### src/rtl/vga_pkg.sv
// ----------------------------------------------------------------------------
// vga_pkg
// Shared types and default timing for the VGA raster timing generator.
//   rgb444_t    : RGB444 pixel as {r, g, b} nibbles
//   sync_bus_t  : {hsync, vsync, valid} bundle carried through the delay line
//   DEF_*       : 640x480@60 timing, 9x16 character cell, 2-cycle read latency
//   cnt_w()     : counter width able to hold 0..n-1
// ----------------------------------------------------------------------------
package vga_pkg;

    typedef struct packed {
        logic [3:0] r;
        logic [3:0] g;
        logic [3:0] b;
    } rgb444_t;

    typedef struct packed {
        logic hsync;
        logic vsync;
        logic valid;
    } sync_bus_t;

    // 640x480 @ 60 Hz, 25.175 MHz pixel clock
    localparam int DEF_H_ACTIVE = 640;
    localparam int DEF_H_FP     = 16;
    localparam int DEF_H_SYNC   = 96;
    localparam int DEF_H_BP     = 48;
    localparam int DEF_V_ACTIVE = 480;
    localparam int DEF_V_FP     = 10;
    localparam int DEF_V_SYNC   = 2;
    localparam int DEF_V_BP     = 33;

    localparam int DEF_CHAR_W   = 9;
    localparam int DEF_CHAR_H   = 16;
    localparam int DEF_LAT      = 2;

    function automatic int cnt_w(input int n);
        return (n <= 2) ? 1 : $clog2(n);
    endfunction

endpackage

### src/rtl/vga_delay_line.sv
// ----------------------------------------------------------------------------
// vga_delay_line
// LAT-stage register pipe that resets every stage to RST_VAL. Used to align
// the sync/valid bundle with the renderer's read latency.
//   pclk   in   1   pixel clock
//   rst_n  in   1   synchronous reset, active low
//   d      in   W   undelayed bundle
//   q      out  W   bundle delayed by LAT cycles (RST_VAL while flushed)
// With LAT=0 the pipe collapses to wires; the output is still forced to
// RST_VAL while rst_n is low so reset looks the same for every latency.
// ----------------------------------------------------------------------------
module vga_delay_line #(
    parameter int             W       = 3,
    parameter int             LAT     = 2,
    parameter logic [W-1:0]   RST_VAL = '0
) (
    input  logic         pclk,
    input  logic         rst_n,
    input  logic [W-1:0] d,
    output logic [W-1:0] q
);

    generate
        if (LAT == 0) begin : g_wire
            assign q = rst_n ? d : RST_VAL;
        end else begin : g_pipe
            logic [W-1:0] stage [LAT];

            // NOTE: this is a handful of flops, not a RAM, so every stage is
            // reset; a memory-style delay could not be flushed this way.
            always_ff @(posedge pclk) begin
                if (!rst_n) begin
                    for (int i = 0; i < LAT; i++) begin
                        stage[i] <= RST_VAL;
                    end
                end else begin
                    stage[0] <= d;
                    for (int i = 1; i < LAT; i++) begin
                        stage[i] <= stage[i-1];
                    end
                end
            end

            assign q = stage[LAT-1];
        end
    endgenerate

endmodule

### src/rtl/vga_timing_gen.sv
// ----------------------------------------------------------------------------
// vga_timing_gen
// Parametrised VGA raster timing generator. Counts x/y over the full raster,
// exports active-area pixel and character coordinates (stage 0), and delays
// hsync/vsync/valid by LAT cycles so they line up with renderer data that
// arrives LAT cycles after the coordinates. RGB is the renderer data gated by
// the delayed valid.
//   pclk        in   1   pixel clock
//   rst_n       in   1   synchronous reset, active low
//   vga_data    in   12  RGB444 from renderer, LAT cycles after h_addr/v_addr
//   h_addr      out  10  active-area x, 0 outside active (stage 0)
//   v_addr      out  10  active-area y, 0 outside active (stage 0)
//   h_char      out  7   character column (stage 0)
//   h_font      out  4   pixel within cell column (stage 0)
//   v_char      out  6   character row (stage 0)
//   v_font      out  4   line within cell row (stage 0)
//   frame_start out  1   one-cycle pulse at x=0,y=0 (stage 0)
//   hsync/vsync out  1   sync, delayed LAT cycles, level POL when asserted
//   valid       out  1   active-area flag, delayed LAT cycles
//   vga_r/g/b   out  4   vga_data gated by delayed valid
//   blink       out  1   bit 5 of a frame counter when VGA_BLINK_EN is
//                        defined, else tied 0
// Optional feature macro: VGA_BLINK_EN
// ----------------------------------------------------------------------------
module vga_timing_gen
    import vga_pkg::*;
#(
    parameter int H_ACTIVE = DEF_H_ACTIVE,
    parameter int H_FP     = DEF_H_FP,
    parameter int H_SYNC   = DEF_H_SYNC,
    parameter int H_BP     = DEF_H_BP,
    parameter int V_ACTIVE = DEF_V_ACTIVE,
    parameter int V_FP     = DEF_V_FP,
    parameter int V_SYNC   = DEF_V_SYNC,
    parameter int V_BP     = DEF_V_BP,
    parameter bit HS_POL   = 1'b0,
    parameter bit VS_POL   = 1'b0,
    parameter int CHAR_W   = DEF_CHAR_W,
    parameter int CHAR_H   = DEF_CHAR_H,
    parameter int LAT      = DEF_LAT
) (
    input  logic        pclk,
    input  logic        rst_n,
    input  logic [11:0] vga_data,
    output logic [9:0]  h_addr,
    output logic [9:0]  v_addr,
    output logic [6:0]  h_char,
    output logic [3:0]  h_font,
    output logic [5:0]  v_char,
    output logic [3:0]  v_font,
    output logic        frame_start,
    output logic        hsync,
    output logic        vsync,
    output logic        valid,
    output logic [3:0]  vga_r,
    output logic [3:0]  vga_g,
    output logic [3:0]  vga_b,
    output logic        blink
);

    localparam int H_TOTAL = H_SYNC + H_BP + H_ACTIVE + H_FP;
    localparam int V_TOTAL = V_SYNC + V_BP + V_ACTIVE + V_FP;
    localparam int H_START = H_SYNC + H_BP;
    localparam int H_END   = H_START + H_ACTIVE;
    localparam int V_START = V_SYNC + V_BP;
    localparam int V_END   = V_START + V_ACTIVE;
    localparam int XW      = cnt_w(H_TOTAL);
    localparam int YW      = cnt_w(V_TOTAL);

    localparam sync_bus_t SYNC_IDLE = '{hsync: ~HS_POL, vsync: ~VS_POL, valid: 1'b0};

    logic [XW-1:0] x, x_next;
    logic [YW-1:0] y, y_next;
    logic          line_end;
    logic          h_act, h_act_next;
    logic          v_act, v_act_next;
    sync_bus_t     sync_raw, sync_dly;
    rgb444_t       pix;

    // NOTE: every signal written here gets a value before any condition, so
    // no path leaves it unassigned and no latch is inferred.
    always_comb begin
        line_end   = (x == XW'(H_TOTAL - 1));
        x_next     = line_end ? '0 : x + XW'(1);
        y_next     = y;
        if (line_end) begin
            y_next = (y == YW'(V_TOTAL - 1)) ? '0 : y + YW'(1);
        end
        h_act      = (x >= XW'(H_START)) && (x < XW'(H_END));
        h_act_next = (x_next >= XW'(H_START)) && (x_next < XW'(H_END));
        v_act      = (y >= YW'(V_START)) && (y < YW'(V_END));
        v_act_next = (y_next >= YW'(V_START)) && (y_next < YW'(V_END));
    end

    // Raster and character counters. Cell counters step alongside x/y rather
    // than dividing h_addr/v_addr, and restart whenever the next position
    // leaves or enters the active span.
    // NOTE: sequential state uses non-blocking assignments so every flop
    // samples the pre-edge values; reset is synchronous to pclk.
    always_ff @(posedge pclk) begin
        if (!rst_n) begin
            x      <= '0;
            y      <= '0;
            h_char <= '0;
            h_font <= '0;
            v_char <= '0;
            v_font <= '0;
        end else begin
            x <= x_next;
            y <= y_next;

            if (h_act && h_act_next) begin
                if (h_font == 4'(CHAR_W - 1)) begin
                    h_font <= '0;
                    h_char <= h_char + 7'd1;
                end else begin
                    h_font <= h_font + 4'd1;
                end
            end else begin
                h_font <= '0;
                h_char <= '0;
            end

            if (line_end) begin
                if (v_act && v_act_next) begin
                    if (v_font == 4'(CHAR_H - 1)) begin
                        v_font <= '0;
                        v_char <= v_char + 6'd1;
                    end else begin
                        v_font <= v_font + 4'd1;
                    end
                end else begin
                    v_font <= '0;
                    v_char <= '0;
                end
            end
        end
    end

    always_comb begin
        h_addr = '0;
        v_addr = '0;
        if (h_act && v_act) begin
            h_addr = 10'(x - XW'(H_START));
            v_addr = 10'(y - YW'(V_START));
        end
    end

    // Gated by rst_n so the pulse is absent while reset is held and appears
    // in the first cycle after release, when the raster sits at 0,0.
    assign frame_start = rst_n && (x == '0) && (y == '0);

    always_comb begin
        sync_raw.hsync = (x < XW'(H_SYNC)) ? HS_POL : ~HS_POL;
        sync_raw.vsync = (y < YW'(V_SYNC)) ? VS_POL : ~VS_POL;
        sync_raw.valid = h_act && v_act;
    end

    vga_delay_line #(
        .W       ($bits(sync_bus_t)),
        .LAT     (LAT),
        .RST_VAL (SYNC_IDLE)
    ) u_delay (
        .pclk  (pclk),
        .rst_n (rst_n),
        .d     (sync_raw),
        .q     (sync_dly)
    );

    assign hsync = sync_dly.hsync;
    assign vsync = sync_dly.vsync;
    assign valid = sync_dly.valid;

    assign pix   = vga_data;
    assign vga_r = pix.r & {4{sync_dly.valid}};
    assign vga_g = pix.g & {4{sync_dly.valid}};
    assign vga_b = pix.b & {4{sync_dly.valid}};

`ifdef VGA_BLINK_EN
    logic [5:0] frame_cnt;

    always_ff @(posedge pclk) begin
        if (!rst_n) begin
            frame_cnt <= '0;
        end else if (frame_start) begin
            frame_cnt <= frame_cnt + 6'd1;
        end
    end

    assign blink = frame_cnt[5];
`else
    assign blink = 1'b0;
`endif

endmodule

### config.mk
export PLATFORM = ihp-sg13g2
export DESIGN_NAME = vga_timing_gen
export DESIGN_NICKNAME = d
export VERILOG_FILES = /design/src/rtl/vga_pkg.sv /design/src/rtl/vga_delay_line.sv /design/src/rtl/vga_timing_gen.sv
export SDC_FILE = /design/constraint.sdc
export NUM_CORES = 1
export LEC_CHECK = 0
export BUFFER_PORTS_ARGS = -buffer_cell sg13g2_buf_4
export CORE_MARGIN = 20
export CORE_UTILIZATION = 30
export CTS_CLUSTER_DIAMETER = 40
export CTS_CLUSTER_SIZE = 8
export DETAILED_ROUTE_END_ITERATION = 12
export GPL_ROUTABILITY_DRIVEN = 1
export SKIP_CTS_REPAIR_TIMING = 1
export SKIP_LAST_GASP = 1
export SLEW_MARGIN = 15
export SYNTH_ARGS = -nofsm -noshare
export SYNTH_HDL_FRONTEND = slang
export SYNTH_SLANG_ARGS = --single-unit
### constraint.sdc
create_clock -name pclk -period 2.35 [get_ports pclk]
set_clock_uncertainty 0.1 [all_clocks]
set_input_delay 0 -clock pclk [delete_from_list [all_inputs] [get_ports pclk]]
set_output_delay 0 -clock pclk [all_outputs]
set_load 0.05 [all_outputs]
### Yosys cells after proc, flatten, opt, wreduce, memory -nomap -nowiden

Memory sizes are Yosys's and may differ from the RTL's.
Cells that the tools add are included.

| operators by class | value |
|---|---|
| add/sub/neg operators | 8 |
| order comparisons | 10 |
| eq/ne operators | 5 |
| mux-type cells | 15 |
| bitwise operators | 7 |
| reduce and logical (&&, ||, !) cells | 14 |

Operators with widths:

| cell | number |
|---|---|
| $mux 10 | 5 |
| $lt 10x10->1 const B | 4 |
| $add 10x1->10 const B | 2 |
| $eq 10x10->1 const B | 2 |
| $ge 10x6->1 const B | 2 |
| $ge 10x8->1 const B | 2 |
| $logic_not 10->1 | 2 |
| $and 4x4->4 | 3 |
| $mux 6 | 2 |
| $lt 10x2->1 const B | 1 |
| $lt 10x7->1 const B | 1 |
| $sub 10x6->10 const B | 1 |
| $sub 10x8->10 const B | 1 |
| $logic_and 1x1->1 | 9 |
| $add 4x1->4 const B | 2 |
| $eq 4x4->1 const B | 2 |
| $mux 4 | 2 |
| $add 7x1->7 const B | 1 |
| $add 6x1->6 const B | 1 |
| $mux 3 | 2 |
| $mux 1 | 4 |
| $reduce_and 2->1 | 2 |
| $reduce_or 3->1 | 1 |
| $ne 2x1->1 const B | 1 |
| other kinds (2) | 4 |

| storage, ports and cells | value |
|---|---|
| register bits | 41 |
| memory bits (writable) | 6 |
| input bits | 14 |
| word-level logic and storage cells | 66 |
| memories | 1 |

Memories:

| memory | depth | bits a word | read ports | clocked after Yosys merged registers in | wr ports | RTL line | RTL |
|---|---|---|---|---|---|---|---|
| u_delay.g_pipe.stage | 2 | 3 | 2 | 0 | 2 | vga_delay_line.sv:27 | `logic [W-1:0] stage [LAT];` |

### Depth between registers and ports, before layout

Gate-level depths: netlist of run 1.

| depth | value |
|---|---|
| depth after elaboration | 8 |
| depth in mapped cells | 10 |
| mapped depth without buffers | 7 |

### Modules after synthesis

From an unflattened synthesis of run 1, not the netlist that was laid out.

| unflattened totals | value |
|---|---|
| cell total of the unflattened synthesis | 327 |
| area total of the unflattened synthesis | 5,013.1 um2 |

Modules (own cells, without submodules):

| module | times used | cells each | area each (um2) | seq. area each (um2) |
|---|---|---|---|---|
| vga_timing_gen | 1 | 311 | 4,635.7 | 2,008.5 |
| vga_delay_line | 1 | 16 | 377.4 | 293.9 |

### Least setup slack after synthesis of run 1

No wires, ideal clock.

| path | value |
|---|---|
| kind | register to register |
| start point | register x[0] |
| end point | register v_char[1] |
| setup time | 0.124 ns |
| arrival | 1.425 ns |
| required time | 2.126 ns |
| path slack | 0.701 ns |
| cell stages (with the launch flop) | 9 |
| period minus slack after synthesis | 1.649 ns |
| cell sequence | dfrbpq_1 and4_2 and4_1 buf_2 mux2_2 a21o_1 o21ai_1 a22oi_1 nor2_1 |

| on the way | value |
|---|---|
| longest elaborated chain between the ends | 7 |
| elaborated cells on any way between the ends | 9 |
| classes of those cells | order compare (2); eq/ne (2); mux (2); reduce/logical (3) |

RTL lines:

| what | RTL line | RTL |
|---|---|---|
| from (decl) | vga_timing_gen.sv:72 | `logic [XW-1:0] x, x_next;` |
| from (signal assigned) | vga_timing_gen.sv:109 | `x <= x_next;` |
| $eq 10x10->1 * | vga_timing_gen.sv:83 | `line_end = (x == XW'(H_TOTAL - 1));` |
| $mux 10 | vga_timing_gen.sv:86 | `if (line_end) begin` |
| $ge 10x6->1 / $lt 10x10->1 (equally long branches) | vga_timing_gen.sv:92 | `v_act_next = (y_next >= YW'(V_START)) && (y_next < YW'(V_END));` |
| $logic_and 1x1->1 | vga_timing_gen.sv:92 |  |
| $logic_and 1x1->1 | vga_timing_gen.sv:125 | `if (v_act && v_act_next) begin` |
| $ne 2x1->1 (no source line) | - |  |
| $reduce_and 2->1 (no source line) | - |  |
| to (signal assigned) | vga_timing_gen.sv:128 | `v_char <= v_char + 6'd1;` |
| to (decl) | vga_timing_gen.sv:49 | `output logic [5:0] v_char,` |

Every way passes the cells marked *; elsewhere a longest branch is shown, timed or not.
A chain may end at the register's enable or synchronous reset.

### Worst setup path in the final report of run 1

| path | value |
|---|---|
| start point | register x[0] |
| end point | register v_char[5] |

The elaborated chain is that of the path after synthesis.

==> results of run 1 <==
## cells by family (layout without fill, tap and decap cells)
group	after synthesis	in the layout	share of synthesized area
flip-flops	47	47	0.4492
AND/OR/NAND/NOR	176	176	0.3087
buffers and inverters	32	110	0.06655
multiplexers	2	2	0.007434
XOR/XNOR	36	36	0.1019
other	2	49	0.002832
AO/OA/AOI/OAI	34	34	0.06334
## routing by layer
layer,up-vias,track usage
Metal2,1039,0.1253
Metal1,1337,-
Metal4,0,0
Metal5,-,0
Metal3,33,0.07133
## power by group through the flow
stage	clock network [W]	logic [W]	registers, W
finish	0.000319	0.0000522	0.00109
global route	0.000365	0.0000577	0.00109
CTS	0.000332	0.0000507	0.00109
detailed placement	0	0.0000506	0.00110
global placement	0	0.0000505	0.00110
floorplan	0	0.0000285	0.00110
## state kept, by name (all words and copies together), names as in the netlist
register              cells
x                        10
y                        10
h_char                    7
v_font                    4
h_font                    4
u_delay.g_pipe.stage      6
v_char                    6
## worst max-delay path: stages (launching register included)
cell and delay [ns]:
dfrbpq_1 0.25, and4_2 0.24, and4_1 0.28, mux2_2 0.22, a21o_1 0.12, o21ai_1 0.29
a22oi_1 0.28, nor2_1 0.09
## metrics by stage
stage / power [W] / cell area, sq um
2_1_floorplan: 0.001132 / 5467
5_1_grt: 0.001508 / 6483
3_5_place_dp: 0.001152 / 6330
4_1_cts: 0.001469 / 6467
6_report: 0.001458 / 6483
3_3_place_gp: 0.001151 / 6330
## layout make-up
class / count / share of cell area
Timing Repair Buffer: 91 / 0.1808
Sequential cell: 47 / 0.3552
Clock buffer: 9 / 0.02015
Inverter: 9 / 0.007557
Multi-Input combinational cell: 248 / 0.3806
Tie cell: 49 / 0.05486
Clock inverter: 1 / 0.0008396
## how the worst max path moves through the flow
stage               startpoint        end  slack (ns)  depth (start not counted)
global placement          x[0]  v_font[3]        0.44                          7
detailed placement        x[0]  v_char[5]        0.39                          7
CTS                       x[0]  v_char[5]        0.37                          7
finish                    x[0]  v_char[5]        0.35                          7
floorplan                 x[0]  v_char[1]        0.70                          8
global route              x[0]  v_char[3]        0.23                          7
## layout by cell type (no fill, tap or decap), drive strengths merged, types with 3 or more instances in the layout
cell type	netlist	layout
or2	3	3
nor4	7	7
xnor2	15	15
nand2	24	24
o21ai	16	16
nor3	13	13
a21o	3	3
dfrbpq	47	47
nor2b	3	3
and4	8	8
and2	31	31
inv	9	10
nor2	51	51
nand4	10	10
a22oi	3	3
nand2b	3	3
nand3	13	13
or3	3	3
buf	23	99
a21oi	12	12
tiehi	1	47
and3	4	4
xor2	21	21
==> flow_summary_export.csv, run 1 <==
group,metric,value,unit
run_status,outcome,"finished clean",
placed_design,portBuffers,69,
clock_network,htreeDepth,3,
layout,fin_nets,469,
power_and_ir_drop,p_comb_frac,0.036,
critical_path,timing.rr.end,"v_char[5]",
sta,period_share,0.8499,
power_and_ir_drop,ir_drop,2.473,mV
floorplanning,die_y,170.7,microns
global_route,first_global_vias,2346,
sta,finalSetupTns,0,ns
floorplanning,nWellTaps,0,
layout,fin_cells,454,
sta,rsz0062_at_grt,"false",
drt,viasPerCell,5.306,
sta,finalSetupViolations,0,
placed_design,pre_cts_ws,0.3906,ns
power_and_ir_drop,p_leak,644.2,nW
yosys,synth_most_common_cell,"nor2_1",
job,drv_cap,0,
yosys,yosys.area.top_type,"dfrbpq_1",
floorplanning,coreArea,16230,sq um
min_path,holdPathStages,3,
power_and_ir_drop,p_int,0.001246,W
floorplanning,die-width,170.7,microns
layout,seq_area,2302,sq um
min_path,holdPathEnd,"vga_b[3]",
critical_path,critPathLaunchType,"register",
drt,metal3_length,4.351,mm
yosys,ys_types,35,
sta,slew_headroom,0.8598,
sta,drv_fanout,0,
clock_network,cts_tree,"done",
clock_network,cts_root_buffer,"buf_4",
drt,wl,10.10,mm
yosys,synth_common_cells,"nor2_1 (51), dfrbpq_1 (47), and2_1 (31), nand2_1 (24), xor2_1 (21)",
layout,drive_gt1_frac,0.1828,
layout,multi_input_area,2468,sq um
drt,ant_nets,0,
clock_network,cts.sinks,47,
placed_design,gp_congestion,0.5052,
critical_path,worst-setup-path-type,"reg -> reg",
drt,drt-metal2-wl,5.632,mm
sta,period_needed,1.997,ns
global_route,antenna_found_initial,0,
drt,drt_drc_violations_left,0,
layout,fillers,1020,
global_route,gr-total-overflow,0,
critical_path,worstRegToRegCells,7,
sta,worst_slack,0.3526,ns
min_path,min_path_type,"in -> out",
yosys,postSynthAreaPerCell,15.58,sq um
power_and_ir_drop,sw_frac_of_total,0.1449,
critical_path,worstPathRequired,2.36,ns
sta,fin_hold_ws,0.1258,ns
clock_network,numCtsBuffers,9,
min_path,hp-start,"vga_data[3]",
clock_network,clockBufferDepth,2,
sta,worst_slew_pin_slew,0.3516,ns
sta,max_freq,500.7,MHz
floorplanning,rows,33,
critical_path,r2r_start,"x[0]",
global_route,track_usage,0.04755,
drt,drt_iter0_markers,183,
power_and_ir_drop,seq_power_share,0.746,
yosys,yosysWarningCount,1,
floorplanning,initial_core_util,0.3159,
global_route,grt_pass1_wl,15.52,mm
global_route,grt_max_degree,9,
drt,vias,2409,
power_and_ir_drop,powerDensity,224.8,nW/um^2
drt,avgRoutedWirePerCell,22.25,microns
placed_design,dp.cells,443,
power_and_ir_drop,p_sw,0.0002112,W
floorplanning,io_pins,72,
layout,synthToLayoutAreaGrowth,26.48,%
yosys,ys.flop_type,"dfrbpq_1",
sta,finalHoldViolCount,0,
critical_path,worstPathArrival,2.00,ns
yosys,synth_top_area_frac,0.4492,
yosys,synth_area_leaders,"dfrbpq_1 (45%), nor2_1 (7.2%), xor2_1 (5.9%)",
critical_path,critPathMaxFanout,8,
yosys,synth_seq_cells,47,
yosys,netlist_instances,329,
power_and_ir_drop,clock_power_share,0.219,
drt,firstDrtPassIters,4,
critical_path,end_kind,"register",
floorplanning,dieArea,29140,sq um
layout,antenna_cells,0,
drt,highest_layer,"Metal4",
yosys,ys_seq_area_frac,0.4492,
sta,slew_viol_final,0,
critical_path,ff2ff_setup_slack,0.35,ns
clock_network,clkSlewWorstSetupHoldPaths,0.05,ns
placed_design,dp_hpwl,8.156,mm
layout,utilization,0.3995,
drt,route.metal4.wl,118,microns
clock_network,clock_latency,0.24,ns
yosys,synth_area,5126,sq um
(Power assumes the default switching activity.)
==> run 2, diff against run 1 <==
==> constraint.sdc (replaced) <==
create_clock -name pclk -period 2.1 [get_ports pclk]
set_clock_uncertainty 0.1 [all_clocks]
set_input_delay 0 -clock pclk [delete_from_list [all_inputs] [get_ports pclk]]
set_output_delay 0 -clock pclk [all_outputs]
set_load 0.05 [all_outputs]
==> flow_summary_export.csv, run 2 (synthesis gave the netlist of run 1 again) <==
group,metric,value,unit
clock_network,cts_root_buffer,"buf_4",
job,drv_cap,0,
global_route,grt_max_degree,9,
floorplanning,coreArea,16230,sq um
sta,rsz0062_at_grt,"false",
clock_network,htreeDepth,3,
critical_path,end_kind,"register",
layout,final_cell_mix,"buf_4 (78), nor2_1 (51), dfrbpq_1 (47), tiehi (47), and2_1 (31)",
clock_network,clockBufferDepth,2,
power_and_ir_drop,clock_power_share,0.221,
sta,worst_slew_pin_slew,0.3592,ns
power_and_ir_drop,p_sw,0.0002408,W
floorplanning,nWellTaps,0,
placed_design,pre_cts_ws,0.1725,ns
power_and_ir_drop,p_int,0.001394,W
drt,drt_iter0_markers,120,
sta,finalSetupViolations,0,
drt,viasPerCell,5.380,
layout,largestRegisters,"x: 10 flops, y: 10 flops, h_char: 7 flops",
clock_network,cts_tree,"done",
floorplanning,die_y,170.7,microns
drt,wl,10.24,mm
floorplanning,initial_core_util,0.3159,
critical_path,worstPathArrival,1.95,ns
sta,period_share,0.9237,
critical_path,cpMaxStageDelayCell,"o21ai_1",
layout,fin_nets,473,
min_path,min_path_type,"in -> out",
critical_path,max_stage_delay,0.28,ns
power_and_ir_drop,powerDensity,251.0,nW/um^2
global_route,first_global_vias,2486,
floorplanning,io_pins,72,
global_route,gr-total-overflow,0,
clock_network,cts.sinks,47,
critical_path,critPathLaunchType,"register",
power_and_ir_drop,p_comb_frac,0.036,
clock_network,numCtsBuffers,9,
sta,drv_fanout,0,
sta,worst_slack,0.1602,ns
placed_design,gp_congestion,0.5080,
placed_design,portBuffers,69,
global_route,grt_pass1_wl,15.94,mm
layout,final_common_cell,"buf_4",
layout,drive_gt1_frac,0.1834,
run_status,outcome,"finished clean",
clock_network,clock_latency,0.24,ns
layout,antenna_cells,0,
floorplanning,rows,33,
drt,ant_nets,0,
power_and_ir_drop,ir_drop,2.569,mV
critical_path,critPathMaxFanout,7,
sta,max_freq,515.5,MHz
sta,slew_viol_final,0,
floorplanning,dieArea,29140,sq um
sta,period_needed,1.940,ns
sta,slew_headroom,0.8568,
drt,drt_drc_violations_left,0,
drt,avgRoutedWirePerCell,22.36,microns
layout,synthToLayoutAreaGrowth,27.12,%
global_route,track_usage,0.04844,
power_and_ir_drop,p_leak,638.4,nW
clock_network,clkSlewWorstSetupHoldPaths,0.04,ns
global_route,antenna_found_initial,0,
critical_path,crit_chain,"and4_2 > and4_1 > mux2_2 > a21o_1 > o21ai_1 > a22oi_1 > nor2_1",
sta,finalHoldViolCount,0,
power_and_ir_drop,sw_frac_of_total,0.1472,
critical_path,worst-setup-path-type,"reg -> reg",
drt,firstDrtPassIters,4,
placed_design,dp_hpwl,8.110,mm
floorplanning,die-width,170.7,microns
critical_path,worstPathRequired,2.11,ns
drt,vias,2464,
power_and_ir_drop,seq_power_share,0.744,
sta,finalSetupTns,0,ns
-- run 2: changes by cell type in the layout (fill, tap and decap cells not counted), sizes merged --
cell	before	now
buf	99	103
-- run 2: power groups by stage --
stage	registers, W	logic [W]	clock network (W)
detailed placement	0.00123	0.0000568	0
floorplan	0.00123	0.0000319	0
global placement	0.00123	0.0000570	0
finish	0.00122	0.0000586	0.000361
global route	0.00121	0.0000646	0.000411
CTS	0.00122	0.0000570	0.000375
-- run 2: critical path: cells and delay by family, from the launching register on --
kind	cells	cell delay, ns
and+or+nand+nor	3	0.60
AOI/OAI and AO/OA	3	0.64
muxes	1	0.22
DFF	1	0.25
-- run 2: path summary, 6_finish.rpt --
kind / startpoint / endpoint / slack (ns) / cells past startpoint
max: x[0] / v_char[3] / 0.16 / 7
max reg2reg: x[0] / v_char[3] / 0.16 / 7
min reg2reg: u_delay.g_pipe.stage[0][0] / u_delay.g_pipe.stage[0][3] / 0.17 / 1
min: vga_data[3] / vga_b[3] / 0.13 / 3
-- run 2: per-stage QoR --
step / cells / power (W) / cell area, sq um / hold WS (ns) / util
after floorplan: 376 / 0.001267 / 5467 / 0.06332 / -
after global placement: 444 / 0.001289 / 6336 / 0.1105 / 0.3905
after detailed placement: 444 / 0.001289 / 6336 / 0.1110 / 0.3905
after CTS: 454 / 0.001647 / 6472 / -0.1469 / 0.3989
after global routing: 458 / 0.001690 / 6516 / 0.1335 / 0.4015
final: 458 / 0.001635 / 6516 / 0.1261 / 0.4015
-- run 2: cell type report --
type                    instances  area [sq um]
multi-input cells             248          2471
fillers                      1035          9711
inverters                       9         48.99
repair buffers                 95          1201
clock buffers                   9         130.6
tie cells                      49         355.6
flip-flops and latches         47          2302
clock inverters                 1         5.443
-- run 2: per-layer routing --
metal	vias up	global-route usage	wire length [microns]
Metal1	1350	-	-
Metal2	1058	0.1221	5355
Metal3	56	0.07483	4484
Metal4	0	0.002686	399
Metal5	-	0	0
==> run 3, diff against run 2 <==
--- a/config.mk
+++ b/config.mk
@@ -5,16 +5,16 @@
 export SDC_FILE = /design/constraint.sdc
 export NUM_CORES = 1
 export LEC_CHECK = 0
-export BUFFER_PORTS_ARGS = -buffer_cell sg13g2_buf_4
-export CORE_MARGIN = 20
+export CORE_MARGIN = 22
 export CORE_UTILIZATION = 30
 export CTS_CLUSTER_DIAMETER = 40
 export CTS_CLUSTER_SIZE = 8
 export DETAILED_ROUTE_END_ITERATION = 12
+export DONT_BUFFER_PORTS = 1
 export GPL_ROUTABILITY_DRIVEN = 1
 export SKIP_CTS_REPAIR_TIMING = 1
 export SKIP_LAST_GASP = 1
-export SLEW_MARGIN = 15
+export SLEW_MARGIN = 30
 export SYNTH_ARGS = -nofsm -noshare
 export SYNTH_HDL_FRONTEND = slang
 export SYNTH_SLANG_ARGS = --single-unit
==> flow_summary_export.csv, run 3 (synthesis gave the netlist of run 1 again) <==
group,metric,value,unit
run_status,outcome,"finished with violations",
run_status,violations,"max-fanout violations",
floorplanning,rows,34,
critical_path,timing.rr.end,"v_font[2]",
sta,max_freq,535.9,MHz
clock_network,numCtsBuffers,9,
global_route,first_global_vias,2230,
global_route,grt_pass1_wl,14.91,mm
sta,finalSetupTns,0,ns
global_route,gr-total-overflow,0,
drt,firstDrtPassIters,5,
placed_design,dp.cells,393,
critical_path,worstPathRequired,2.00,ns
power_and_ir_drop,p_leak,712.8,nW
min_path,holdPathStages,3,
drt,drt_iter0_markers,199,
layout,drive_gt1_frac,0.03465,
clock_network,cts_tree,"done",
critical_path,cp_num_cells,9,
drt,wl,9.775,mm
critical_path,crit_family,"buffers and inverters",
clock_network,clkSlewWorstSetupHoldPaths,0.05,ns
sta,worst_slew_pin_slew,0.3396,ns
floorplanning,die-width,174.7,microns
critical_path,critPathLaunchType,"register",
layout,synthToLayoutAreaGrowth,9.664,%
floorplanning,initial_core_util,0.3055,
sta,slew_viol_final,0,
min_path,min_path_type,"in -> reg",
power_and_ir_drop,p_int,0.001379,W
critical_path,critPathLaunch,"x[4]",
sta,finalHoldViolCount,0,
layout,final_area,5621,sq um
sta,slew_headroom,0.8646,
power_and_ir_drop,seq_power_share,0.757,
layout,fin_cells,404,
critical_path,max_stage_delay,0.26,ns
drt,drt-metal2-wl,5.099,mm
power_and_ir_drop,p_comb_frac,0.023,
power_and_ir_drop,powerDensity,286.8,nW/um^2
critical_path,worst-setup-path-type,"reg -> out",
floorplanning,coreArea,16780,sq um
critical_path,r2r_start,"x[0]",
sta,rsz0062_at_grt,"false",
critical_path,path_common_cell,"buf_1",
sta,drv_fanout,1,
job,drv_cap,0,
power_and_ir_drop,sw_frac_of_total,0.1440,
placed_design,gp_congestion,0.6202,
layout,fillers,1106,
global_route,grt_max_degree,18,
critical_path,ff2ff_setup_slack,0.29,ns
drt,route.metal4.wl,312,microns
critical_path,critPathBufInv,4,
clock_network,clockBufferDepth,2,
clock_network,cts.sinks,47,
critical_path,worstRegToRegCells,9,
drt,drt_drc_violations_left,0,
critical_path,end_kind,"primary output",
global_route,track_usage,0.04343,
floorplanning,nWellTaps,0,
drt,viasPerCell,5.653,
drt,vias,2284,
critical_path,worstPathArrival,1.77,ns
layout,largestRegisters,"x: 10 flops, y: 10 flops, h_char: 7 flops",
power_and_ir_drop,ir_drop,3.896,mV
clock_network,clock_latency,0.23,ns
global_route,antenna_found_initial,0,
critical_path,cpMaxStageDelayCell,"dfrbpq_1",
critical_path,crit_chain,"or3_1 > nor2_1 > inv_1 > a22oi_1 > nand2_2 > buf_1 > buf_1 > nor2_1 > buf_1",
clock_network,htreeDepth,3,
layout,fin_nets,419,
placed_design,portBuffers,0,
floorplanning,io_pins,72,
critical_path,critPathMaxFanout,8,
floorplanning,dieArea,30520,sq um
sta,period_needed,1.866,ns
placed_design,dp_hpwl,7.916,mm
placed_design,place_area,5465,sq um
drt,avgRoutedWirePerCell,24.20,microns
layout,final_cell_mix,"nor2_1 (51), dfrbpq_1 (47), tiehi (47)",
sta,finalSetupViolations,0,
layout,antenna_cells,0,
floorplanning,die_y,174.7,microns
clock_network,cts_root_buffer,"buf_4",
drt,metal3_length,4.363,mm
layout,final_common_cell,"nor2_1",
drt,ant_nets,0,
power_and_ir_drop,clock_power_share,0.220,
critical_path,critical_path.endpoint,"v_addr[7]",
sta,period_share,0.8886,
power_and_ir_drop,p_sw,0.0002322,W
[run 3: cell count changes in the layout (fill, tap and decap cells not counted)]
cell,previous run,this run
buf_1,24,40
buf_2,1,0
buf_4,78,9
[run 3: power groups by stage]
stage	clock [W]	combinational (W)	sequential, W
finish	0.000355	0.0000379	0.00122
global placement	0	0.0000335	0.00124
CTS	0.000376	0.0000336	0.00122
global route	0.000410	0.0000434	0.00122
floorplan	0	0.0000319	0.00123
detailed placement	0	0.0000336	0.00124
[run 3: layout make-up]
class,instances,area [sq um],share of cell area
Inverter,9,48.99,0.008715
Multi-Input combinational cell,248,2471,0.4396
Clock inverter,1,5.443,0.0009684
Tie cell,49,355.6,0.06327
Clock buffer,9,130.6,0.02324
Timing Repair Buffer,41,306.6,0.05455
Sequential cell,47,2302,0.4096
[run 3: metrics by stage]
stage          hold slack [ns]  setup slack (ns)  total power, W  utilization
6_report              0.002245            0.2339        0.001612       0.3350
2_1_floorplan          0.06332            0.4509        0.001267            -
3_3_place_gp          0.001002            0.3602        0.001269       0.3257
4_1_cts                -0.2561            0.1472        0.001628       0.3338
5_1_grt                0.02572           0.05351        0.001671       0.3350
3_5_place_dp         -0.002379            0.2832        0.001269       0.3257
[run 3: worst min path at each step]
stage,startpoint,to,slack (ns)
3_3_place_gp,rst_n,u_delay.g_pipe.stage[0][5],0.001
4_1_cts,rst_n,u_delay.g_pipe.stage[0][5],-0.26
2_1_floorplan,vga_data[2],vga_b[2],0.06
3_5_place_dp,rst_n,u_delay.g_pipe.stage[0][5],-0.002
6_report,rst_n,v_char[1],0.002
5_1_grt,rst_n,v_char[1],0.03
[run 3: per-layer routing]
layer | global-route usage | part of all wire
Metal5 | 0 | 0
Metal4 | 0.0002972 | 0.032
Metal3 | 0.06753 | 0.45
Metal2 | 0.1110 | 0.52
[run 3: worst register-to-register path: cells and delay by family, from the launching register on]
family          cells  stage delay [ns]
compound gates      2             0.15
buf+inv             2             0.37
flops               1             0.25
mux                 1             0.13
simple gates        4             0.70
